==> src/rtl/mem_stream_reader.sv <==
// Streams a contiguous (wrapping) range of a combinational-read word memory
// onto a valid/ready output, one word per cycle when the consumer never stalls.
module mem_stream_reader #(
    parameter int ADDR_WIDTH   = 8,
    parameter int DATA_WIDTH   = 32,
    parameter int MAX_MEM_SIZE = 128
) (
    input  logic                  clk,
    input  logic                  rst,
    input  logic                  start,
    input  logic [ADDR_WIDTH-1:0] base_adr,
    input  logic [ADDR_WIDTH-1:0] count,
    output logic [ADDR_WIDTH-1:0] rd_adr,
    input  logic [DATA_WIDTH-1:0] rd_data,
    output logic [DATA_WIDTH-1:0] out_data,
    output logic                  out_valid,
    input  logic                  out_ready,
    output logic                  busy,
    output logic                  done,
    output logic                  err
);

    typedef enum logic [1:0] {
        IDLE  = 2'd0,
        FETCH = 2'd1,
        DRAIN = 2'd2,
        DONE  = 2'd3
    } state_e;

    localparam logic [ADDR_WIDTH-1:0] LAST_ADR = ADDR_WIDTH'(MAX_MEM_SIZE - 1);
    localparam logic [ADDR_WIDTH-1:0] ONE      = ADDR_WIDTH'(1);
    localparam logic [ADDR_WIDTH:0]   MEM_SIZE = (ADDR_WIDTH + 1)'(MAX_MEM_SIZE);

    state_e                state_q,     state_d;
    logic [ADDR_WIDTH-1:0] rd_adr_q,    rd_adr_d;
    logic [ADDR_WIDTH-1:0] remaining_q, remaining_d;
    logic [DATA_WIDTH-1:0] out_data_q,  out_data_d;
    logic                  out_valid_q, out_valid_d;
    logic                  err_q,       err_d;
    logic                  load;

    always_ff @(posedge clk) begin
        if (rst) begin
            state_q     <= IDLE;
            rd_adr_q    <= '0;
            remaining_q <= '0;
            out_data_q  <= '0;
            out_valid_q <= 1'b0;
            err_q       <= 1'b0;
        end else begin
            state_q     <= state_d;
            rd_adr_q    <= rd_adr_d;
            remaining_q <= remaining_d;
            out_data_q  <= out_data_d;
            out_valid_q <= out_valid_d;
            err_q       <= err_d;
        end
    end

    always_comb begin
        state_d     = state_q;
        rd_adr_d    = rd_adr_q;
        remaining_d = remaining_q;
        out_data_d  = out_data_q;
        out_valid_d = out_valid_q;
        err_d       = 1'b0;
        // Output register can take a new word when empty or being drained now.
        load        = !out_valid_q || out_ready;

        case (state_q)
            IDLE: begin
                if (start) begin
                    if ({1'b0, base_adr} >= MEM_SIZE) begin
                        err_d = 1'b1;
                    end else if (count == '0) begin
                        state_d = DONE;
                    end else begin
                        rd_adr_d    = base_adr;
                        remaining_d = count;
                        state_d     = FETCH;
                    end
                end
            end
            FETCH: begin
                if (load) begin
                    out_data_d  = rd_data;
                    out_valid_d = 1'b1;
                    remaining_d = remaining_q - ONE;
                    rd_adr_d    = (rd_adr_q == LAST_ADR) ? '0 : rd_adr_q + ONE;
                    if (remaining_q == ONE) begin
                        state_d = DRAIN;
                    end
                end
            end
            DRAIN: begin
                if (out_valid_q && out_ready) begin
                    out_valid_d = 1'b0;
                    state_d     = DONE;
                end
            end
            DONE: begin
                state_d = IDLE;
            end
            default: begin
                state_d = IDLE;
            end
        endcase
    end

    assign rd_adr    = rd_adr_q;
    assign out_data  = out_data_q;
    assign out_valid = out_valid_q;
    assign busy      = (state_q != IDLE);
    assign done      = (state_q == DONE);
    assign err       = err_q;

endmodule

==> config.mk <==
export PLATFORM = ihp-sg13g2
export DESIGN_NAME = mem_stream_reader
export DESIGN_NICKNAME = d
export VERILOG_FILES = /design/src/rtl/mem_stream_reader.sv
export SDC_FILE = /design/constraint.sdc
export NUM_CORES = 1
export LEC_CHECK = 0
export BUFFER_PORTS_ARGS = -buffer_cell sg13g2_buf_2
export CAP_MARGIN = 20
export CORE_AREA = 18 18 121 124
export CTS_BUF_LIST = sg13g2_buf_4 sg13g2_buf_8 sg13g2_buf_16
export DETAILED_ROUTE_END_ITERATION = 6
export DIE_AREA = 0 0 139 142
export GPL_TIMING_DRIVEN = 0
export MAX_ROUTING_LAYER = Metal4
export PLACE_DENSITY = 0.87
export SLEW_MARGIN = 20
export SYNTH_ARGS = -nofsm -noshare
export SYNTH_HDL_FRONTEND = slang
export SYNTH_SLANG_ARGS = --single-unit
==> constraint.sdc <==
create_clock -name clk -period 1 [get_ports clk]
set_input_delay 0.05 -clock clk [delete_from_list [all_inputs] [get_ports clk]]
set_output_delay 0.05 -clock clk [all_outputs]
set_load 0.05 [all_outputs]
==> implementation parameters, run 1 <==
Parameter                              Value

Cells and area
  Most common cell after layout, fill and taps aside    sg13g2_buf_2
  Commonest non-fill, non-tap cells in the layout    100 x sg13g2_buf_2, 52 x sg13g2_tiehi, 44 x sg13g2_nand2_2, 44 x sg13g2_dfrbpq_1, 36 x sg13g2_nand2_1
  Final Net Count    590
  Final standard cell count with taps included and fillers excluded    543
  Inserted Diodes    0
  Final core area utilization    0.759
  Proportion of layout cells with a drive suffix above 1    0.418
  Area growth from synthesis to final layout    65.5%

Clocking
  CTS Sinks    52
  Clock transition at the registers of the reported paths    60 ps
  Maximum count of clock buffers along a single path    2
  CTS tree    done
  Root Driver    sg13g2_buf_4
  Clock latency on the worst-skew pair    230 ps
  H-tree level count    3
  Clock buffer count from CTS    9

STA
  Final period utilization    1.15
  Worst Setup Slack, final    -153 ps
  Post-route minimum period    1150 ps
  Setup total negative slack    -4040 ps
  Count of final max-slew check failures    0
  RSZ-0062 raised after global routing    true
  Fin. Hold Viols    0
  Final-report setup violation count    48
  Slew margin rel.    0.886
  Final clock skew    6.53 ps
  FMAX    0.867 GHz
  Worst hold margin    20.0 ps
  Max-fanout violation count    0
  Tightest Pin Transition    285 ps

Place
  Port buffer count    94
  DP Cell Count    468
  Post-DP HPWL    9190 µm
  Routability cong.    0.687

Outcome
  Result of the run    complete, but fails checks
  Violations in the final reports    negative setup slack

Critical path
  Critical-path cell with the highest stage delay    sg13g2_dfrbpq_2
  Worst setup path class    register to register
  Worst path arrival time    1250 ps
  Cell breakdown of the critical path    buf_8, nand2b_1, buf_8, nor2_2, buf_2, buf_8, buf_16, nand2_2, a21oi_2
  Buf+Inv Stages, Crit Path    5
  Data required time of the critical path    1100 ps
  CP delay by family, top    buffers and inverters
  Critical Path Max Stage Delay    210 ps
  Cell seen most often among critical-path stages    sg13g2_buf_8
  Startpoint kind of the worst setup timing path    register
  Kind of capture point of the worst setup path    register
  CP max FO    8

Global route
  Largest net degree at the start of global routing    9
  First-pass GRT wire length    20100 µm
  Vias in the first global route    2907
  Total routing resource utilization after global routing    0.128
  Number of antenna violations at the first check in global routing    0
  Remaining global-route overflow    0

Detailed routing
  Vias    2987
  Metal4 layer wire length in the routed design    977 µm
  Top layer reached by signal wires    Metal4
  Metal3 WL post-DR    5040 µm
  Number of remaining DRC errors    0
  Drt wl/cell    26.0 µm
  Routed length on Metal2    8100 µm
  Number of vias per cell    5.50
  Violation count after the first detailed-route iteration    231
  First-pass DRT Iterations    4
  Final wirelength    14100 µm
  DRT antenna net count    0

Power and ir drop
  Leakage Power    233 nW
  VDD IR-drop max    9460 µV
  Power, Total    5.13 mW
  Areal power density over the cells    645 nW/µm²

Synth
  Sequential fraction of the synthesis area    0.530
  Portion of synthesized cell area occupied by the leading cell type    0.530
  Cell types with the largest area share after synthesis    sg13g2_dfrbpq_1 53%, sg13g2_nand2_1 12%, sg13g2_a21oi_1 11%
  Avg Cell Area, Syn    15.8 µm²
  Area leader, netlist    sg13g2_dfrbpq_1
  Total of warnings raised by yosys    1
  Total standard cell area after synthesis    4800 µm²
  Most used flip-flop cell after synthesis    sg13g2_dfrbpq_1
  Cell count after synthesis    305
  Register bit count reported by yosys    52
  Netlist cell types    30

Floorplan
  Die Y    142 µm
  Area of the core region    10500 µm²
  Die Area    19700 µm²
  Count of standard-cell rows    27
  Die X    139 µm
  TAP cells    0
  Initial cell density of the core    0.458
  Number of top-level pins    96

Min path
  Worst hold path type    primary input to register

Flow run
  Maxcap violations    0
[what timing repair did]
item / CTS / global route
setup buffers: 18 / 16
gates resized for setup: 90 / 59
pin swaps: 53 / 42
hold buffers: 33 / 0
endpoints found under the hold margin: 32 / 0
setup endpoints to repair: 50 / 48
[logic make-up after synthesis]
| logic type | after synthesis | synth area share |
|---|---|---|
| multiplexers | 3 | 0.0117 |
| flip-flops | 52 | 0.530 |
| AND/OR/NAND/NOR | 133 | 0.222 |
| AO/OA/AOI/OAI | 87 | 0.172 |
| other | 1 | 0.00151 |
| buffers and inverters | 29 | 0.0623 |
[worst paths after layout]
path	startpoint	to	slack, ps	depth (start not counted)
max	state_q[0]$_SDFFE_PP0P_	out_data[12]$_SDFFE_PP0P_	-150	9
min reg2reg	rd_adr[7]$_SDFFE_PP0P_	rd_adr[7]$_SDFFE_PP0P_	290	2
max reg2reg	state_q[0]$_SDFFE_PP0P_	out_data[12]$_SDFFE_PP0P_	-150	9
min	rd_data[3]	out_data[3]$_SDFFE_PP0P_	20	3
[sequential cells by signal (all words and copies together), names as in the netlist]
| name | cells |
|---|---|
| err | 1 |
| out_data | 32 |
| out_valid | 1 |
| rd_adr | 8 |
| remaining_q | 8 |
| state_q | 2 |
[synthesized netlist by cell type (all sizes together) (4+ instances only)]
| library cell | count |
|---|---|
| nor3 | 6 |
| nand3 | 5 |
| a21oi | 57 |
| o21ai | 19 |
| nor2 | 16 |
| a21o | 4 |
| nand2b | 8 |
| nand2 | 80 |
| buf | 22 |
| a22oi | 4 |
| inv | 7 |
| dfrbpq | 52 |
| and3 | 4 |
[report_power, final]
group	internal (mW)	switching, mW
clock network	0.354	0.477
logic	0.609	0.641
registers	2.98	0.0686
[layout make-up]
| class | count | area [µm²] |
|---|---|---|
| buffer | 19 | 356 |
| clock buffer | 9 | 131 |
| clock inverter | 7 | 38.1 |
| fill | 434 | 2530 |
| inverter | 7 | 38.1 |
| multi-input combinational | 223 | 2290 |
| sequential | 52 | 2560 |
| tie | 52 | 377 |
| timing repair buffer | 174 | 2160 |
[stage by stage]
stage / setup WS, ps / cell area [µm²]
finish: -153 / 7950
floorplan: -114 / 5210
global route: -224 / 7950
global placement: -141 / 6070
CTS: -95.2 / 7460
detailed placement: -467 / 6200
[worst min-delay path, cell delays in order]
cell            delay (ps)
sg13g2_buf_2            60
sg13g2_nand2_1          40
sg13g2_a21oi_1          70
[metal layers]
metal | vias up | GRT usage
Metal1 | 1488 | -
Metal2 | 1361 | 0.268
Metal3 | 138 | 0.116
Metal4 | 0 | 0.00340
Metal5 | - | -
Power figures use the tool's default switching activity.
==> run 2, diff against run 1 <==
--- a/config.mk
+++ b/config.mk
@@ -14,6 +14,7 @@
 export GPL_TIMING_DRIVEN = 0
 export MAX_ROUTING_LAYER = Metal4
 export PLACE_DENSITY = 0.87
+export SKIP_CTS_REPAIR_TIMING = 1
 export SLEW_MARGIN = 20
 export SYNTH_ARGS = -nofsm -noshare
 export SYNTH_HDL_FRONTEND = slang
==> run 2 against run 1 <==
Net effect:
- the run still ends with negative setup slack unresolved
- global-route usage fell by 1.8 points
- critical path type unchanged
- final cell count fell by 0.55%
- via count fell by 5.5%
- fmax fell by 1.0%
- setup slack got worse by 12 ps
- largest power group unchanged
- flip-flop and latch count did not move
- critical path depth did not move
- highest routed layer unchanged
==> implementation parameters, run 2 (synthesis results as in run 1) <==
Parameter                              Value

Cells and area
  Final core area utilization    0.718
  Proportion of layout cells with a drive suffix above 1    0.354
  Post-route standard cell area excluding fillers    7530 µm²
  Area growth from synthesis to final layout    56.7%
  Commonest non-fill, non-tap cells in the layout    105 x sg13g2_buf_2, 53 x sg13g2_nand2_1, 52 x sg13g2_tiehi, 46 x sg13g2_dfrbpq_1, 37 x sg13g2_buf_1
  Final standard cell count with taps included and fillers excluded    540
  Most common cell after layout, fill and taps aside    sg13g2_buf_2
  Flip-flop count of the largest register after layout    32
  Final Net Count    587
  Inserted Diodes    0

Global route
  Total routing resource utilization after global routing    0.110
  Remaining global-route overflow    0
  Largest net degree at the start of global routing    9
  Number of antenna violations at the first check in global routing    0
  Vias in the first global route    2591
  First-pass GRT wire length    17300 µm

Floorplan
  TAP cells    0
  Number of top-level pins    96
  Area of the core region    10500 µm²
  Count of standard-cell rows    27
  Die Area    19700 µm²
  Die X    139 µm
  Initial cell density of the core    0.458
  Die Y    142 µm

Place
  Area after DPL    6200 µm²
  Port buffer count    94
  Post-DP HPWL    9190 µm
  DP Cell Count    468
  Worst slack, placed    -467 ps
  Routability cong.    0.687

STA
  RSZ-0062 raised after global routing    true
  FMAX    0.858 GHz
  Slew margin rel.    0.897
  Tightest Pin Transition    259 ps
  Post-route minimum period    1160 ps
  Count of final max-slew check failures    0
  Max-fanout violation count    0
  Worst Setup Slack, final    -165 ps
  Final-report setup violation count    48
  Final clock skew    4.36 ps
  Final period utilization    1.16
  Fin. Hold Viols    0

Power and ir drop
  Areal power density over the cells    662 nW/µm²
  Leakage Power    243 nW
  VDD IR-drop max    8600 µV

Clocking
  Root Driver    sg13g2_buf_4
  CTS Sinks    52
  Clock buffer count from CTS    9
  Clock latency on the worst-skew pair    230 ps
  Clock transition at the registers of the reported paths    50 ps
  H-tree level count    3
  Maximum count of clock buffers along a single path    2
  CTS tree    done

Critical path
  Number of cells on the worst reg-to-reg path    9
  CP max FO    8
  Critical register-to-register path startpoint    state_q[1]$_SDFFE_PP0P_
  Kind of capture point of the worst setup path    register
  Worst setup path class    register to register
  Data required time of the critical path    1100 ps
  Capturing point of the worst reg2reg path    out_data[19]$_SDFFE_PP0P_
  Startpoint kind of the worst setup timing path    register
  Reg2Reg Setup Slack    -160 ps
  Worst path arrival time    1260 ps

Outcome
  Violations in the final reports    negative setup slack
  Result of the run    complete, but fails checks

Detailed routing
  DRT antenna net count    0
  Number of remaining DRC errors    0
  Number of vias per cell    5.23
  Final wirelength    13000 µm
  Vias    2824
  First-pass DRT Iterations    4
  Drt wl/cell    24.1 µm
  Violation count after the first detailed-route iteration    208

Flow run
  Maxcap violations    0

Min path
  Instance count along the most critical hold path    3
  Critical hold path startpoint    rd_data[0]
  Worst hold path type    primary input to register
  End point of the worst hold path    out_data[0]$_SDFFE_PP0P_
-- run 2: through the flow --
stage	TNS [ps]	power, mW	hold WS (ps)
finish	-5250	4.99	3.72
global route	-8220	5.15	3.83
CTS	-18690	4.70	-34.0
detailed placement	-17760	3.91	211
global placement	-5040	3.85	208
floorplan	-1160	3.62	134
-- run 2: power breakdown --
group / total (mW) / switching (mW) / internal, mW
clock: 0.832 / 0.478 / 0.354
combinational: 1.11 / 0.599 / 0.512
sequential: 3.04 / 0.0637 / 2.98
total: 4.99 / 1.14 / 3.85
-- run 2: worst max path at each step --
stage / start / to / slack [ps] / cells past startpoint
floorplan: state_q[0]$_SDFFE_PP0P_ / remaining_q[0]$_SDFFE_PP0P_ / -110 / 7
global placement: state_q[0]$_SDFFE_PP0P_ / out_data[7]$_SDFFE_PP0P_ / -140 / 7
detailed placement: state_q[0]$_SDFFE_PP0P_ / out_data[21]$_SDFFE_PP0P_ / -470 / 9
CTS: state_q[0]$_SDFFE_PP0P_ / out_data[21]$_SDFFE_PP0P_ / -490 / 9
global route: state_q[1]$_SDFFE_PP0P_ / remaining_q[6]$_SDFFE_PP0P_ / -230 / 9
finish: state_q[1]$_SDFFE_PP0P_ / out_data[19]$_SDFFE_PP0P_ / -160 / 9
-- run 2: area by class of cell --
cell class              instances  area (µm²)
inverters                       7        38.1
flip-flops and latches         52        2560
clock inverters                 7        38.1
multi-input cells             223        2180
fillers                       481        2950
clock buffers                   9         131
plain buffers                  21         303
tie cells                      52         377
repair buffers                169        1900
-- run 2: metal layers --
metal,track usage,wire [µm]
Metal5,-,0
Metal4,0,554
Metal2,0.224,7790
Metal3,0.107,4690
-- run 2: critical path, stage by stage (launching register included) --
cell,delay [ps]
sg13g2_dfrbpq_2,210
sg13g2_buf_2,90
sg13g2_nand2b_1,130
sg13g2_buf_8,110
sg13g2_nor2_2,110
sg13g2_buf_1,100
sg13g2_buf_2,90
sg13g2_buf_8,90
sg13g2_nand2_2,50
sg13g2_a21oi_2,70
==> run 3, diff against run 2 <==
--- a/config.mk
+++ b/config.mk
@@ -12,6 +12,7 @@
 export DETAILED_ROUTE_END_ITERATION = 6
 export DIE_AREA = 0 0 139 142
 export GPL_TIMING_DRIVEN = 0
+export HOLD_SLACK_MARGIN = 0.06
 export MAX_ROUTING_LAYER = Metal4
 export PLACE_DENSITY = 0.87
 export SKIP_CTS_REPAIR_TIMING = 1
==> run 3 against run 2 <==
Net effect:
- the flow still finishes with violations (negative setup slack)
- fmax up 0.27%
- design area rose by 0.87%
- core utilization is 0.62 points higher
- first-iteration DRC count up 14%
- setup slack gained 3.1 ps
==> implementation parameters, run 3 (synthesis results as in run 1) <==
Parameter                              Value

Detailed routing
  DRT antenna net count    0
  Number of vias per cell    5.34
  Vias    2904
  Routed length on Metal2    7640 µm
  First-pass DRT Iterations    4
  Violation count after the first detailed-route iteration    238
  Drt wl/cell    24.1 µm
  Final wirelength    13100 µm
  Number of remaining DRC errors    0
  Metal3 WL post-DR    4760 µm
  Metal4 layer wire length in the routed design    732 µm

STA
  Count of final max-slew check failures    0
  Final period utilization    1.16
  RSZ-0062 raised after global routing    true
  Slew margin rel.    0.897
  Post-route minimum period    1160 ps
  Final-report setup violation count    48
  Fin. Hold Viols    0
  Tightest Pin Transition    258 ps
  Worst Setup Slack, final    -162 ps
  Final clock skew    5.81 ps
  FMAX    0.861 GHz
  Max-fanout violation count    0

Global route
  Metal2 Resource Use GR    0.224
  Largest net degree at the start of global routing    9
  Vias in the first global route    2591
  Metal4 track demand over resource    0
  Total routing resource utilization after global routing    0.110
  Top Usage Layer GRT    Metal2
  First-pass GRT wire length    17300 µm
  Fraction of Metal3 tracks used by global routing    0.107
  Remaining global-route overflow    0
  Number of antenna violations at the first check in global routing    0

Cells and area
  Flip-flop count of the largest register after layout    32
  Final core area utilization    0.724
  Most common cell after layout, fill and taps aside    sg13g2_buf_2
  Inserted Diodes    0
  Proportion of layout cells with a drive suffix above 1    0.351
  Area growth from synthesis to final layout    58.1%
  Final Net Count    591
  Post-route standard cell area excluding fillers    7600 µm²
  Commonest non-fill, non-tap cells in the layout    105 x sg13g2_buf_2, 53 x sg13g2_nand2_1, 52 x sg13g2_tiehi, 46 x sg13g2_dfrbpq_1, 37 x sg13g2_buf_1
  Final standard cell count with taps included and fillers excluded    544

Critical path
  Worst path arrival time    1260 ps
  Cell breakdown of the critical path    buf_2, nand2b_1, buf_8, nor2_2, buf_1, buf_2, buf_8, nand2_2, a21oi_2
  Data required time of the critical path    1100 ps
  Worst setup path class    register to register
  Startpoint kind of the worst setup timing path    register
  Critical register-to-register path startpoint    state_q[1]$_SDFFE_PP0P_
  Critical-path cell with the highest stage delay    sg13g2_dfrbpq_2
  Critical Path Start    state_q[1]$_SDFFE_PP0P_
  Buf+Inv Stages, Crit Path    5
  CP max FO    8
  CP delay by family, top    buffers and inverters
  Kind of capture point of the worst setup path    register
  Critical Path Max Stage Delay    210 ps

Clocking
  Clock transition at the registers of the reported paths    50 ps
  Clock buffer count from CTS    9
  CTS Sinks    52
  Clock latency on the worst-skew pair    230 ps
  H-tree level count    3
  Maximum count of clock buffers along a single path    2
  CTS tree    done
  Root Driver    sg13g2_buf_4

Power and ir drop
  Net switching power of the design    1.13 mW
  Areal power density over the cells    657 nW/µm²
  Sequential cell fraction of total power    0.610
  Leakage Power    241 nW
  Fraction of power spent switching nets    0.227
  Clock group share of total power    0.165
  Combinational power share    0.225
  Internal cell power    3.85 mW
  VDD IR-drop max    8530 µV

Floorplan
  Die Area    19700 µm²
  Count of standard-cell rows    27
  Die Y    142 µm
  Die X    139 µm
  Number of top-level pins    96
  Initial cell density of the core    0.458
  TAP cells    0
  Area of the core region    10500 µm²

Place
  Worst slack, placed    -467 ps
  Post-DP HPWL    9190 µm
  Area after DPL    6200 µm²
  Port buffer count    94
  Routability cong.    0.687
  DP Cell Count    468

Outcome
  Result of the run    complete, but fails checks
  Violations in the final reports    negative setup slack

Min path
  Critical hold path startpoint    rst
  Worst hold path type    primary input to register

Flow run
  Maxcap violations    0
-- run 3: metrics by stage --
step	power, mW	TNS (ps)	hold slack, ps
after global placement	3.85	-5040	208
after global routing	5.16	-8160	81.7
after detailed placement	3.91	-17760	211
after floorplan	3.62	-1160	134
after CTS	4.70	-18690	-34.0
final	4.99	-5120	70.4
-- run 3: path summary, 6_finish.rpt --
check / end / slack (ps) / depth (start not counted)
worst min-delay path: state_q[0]$_SDFFE_PP0P_ / 70 / 2
worst max-delay path: out_data[19]$_SDFFE_PP0P_ / -160 / 9
worst max register to register: out_data[19]$_SDFFE_PP0P_ / -160 / 9
worst min register to register: rd_adr[7]$_SDFFE_PP0P_ / 290 / 2
-- run 3: cell type report --
type / count / area [µm²]
Fill cell: 473 / 2890
Sequential cell: 52 / 2560
Multi-Input combinational cell: 223 / 2180
Timing Repair Buffer: 173 / 1970
Tie cell: 52 / 377
Buffer: 21 / 303
Clock buffer: 9 / 131
Clock inverter: 7 / 38.1
Inverter: 7 / 38.1
-- run 3: power groups by stage --
stage | combinational (mW) | clock, mW | sequential [mW]
finish | 1.12 | 0.823 | 3.04
global route | 1.20 | 0.906 | 3.05
detailed placement | 0.824 | 0 | 3.08
global placement | 0.779 | 0 | 3.07
floorplan | 0.392 | 0 | 3.23
CTS | 0.826 | 0.841 | 3.04
-- run 3: per-layer routing --
metal,part of all wire,vias to the layer above
Metal4,0.056,0
Metal5,0,-
Metal2,0.58,1305
Metal1,-,1488
Metal3,0.36,111
-- run 3: worst reg2reg max path, stage by stage (launching register included) --
cell,delay [ps]
sg13g2_dfrbpq_2,210
sg13g2_buf_2,90
sg13g2_nand2b_1,130
sg13g2_buf_8,110
sg13g2_nor2_2,100
sg13g2_buf_1,100
sg13g2_buf_2,90
sg13g2_buf_8,90
sg13g2_nand2_2,50
sg13g2_a21oi_2,70
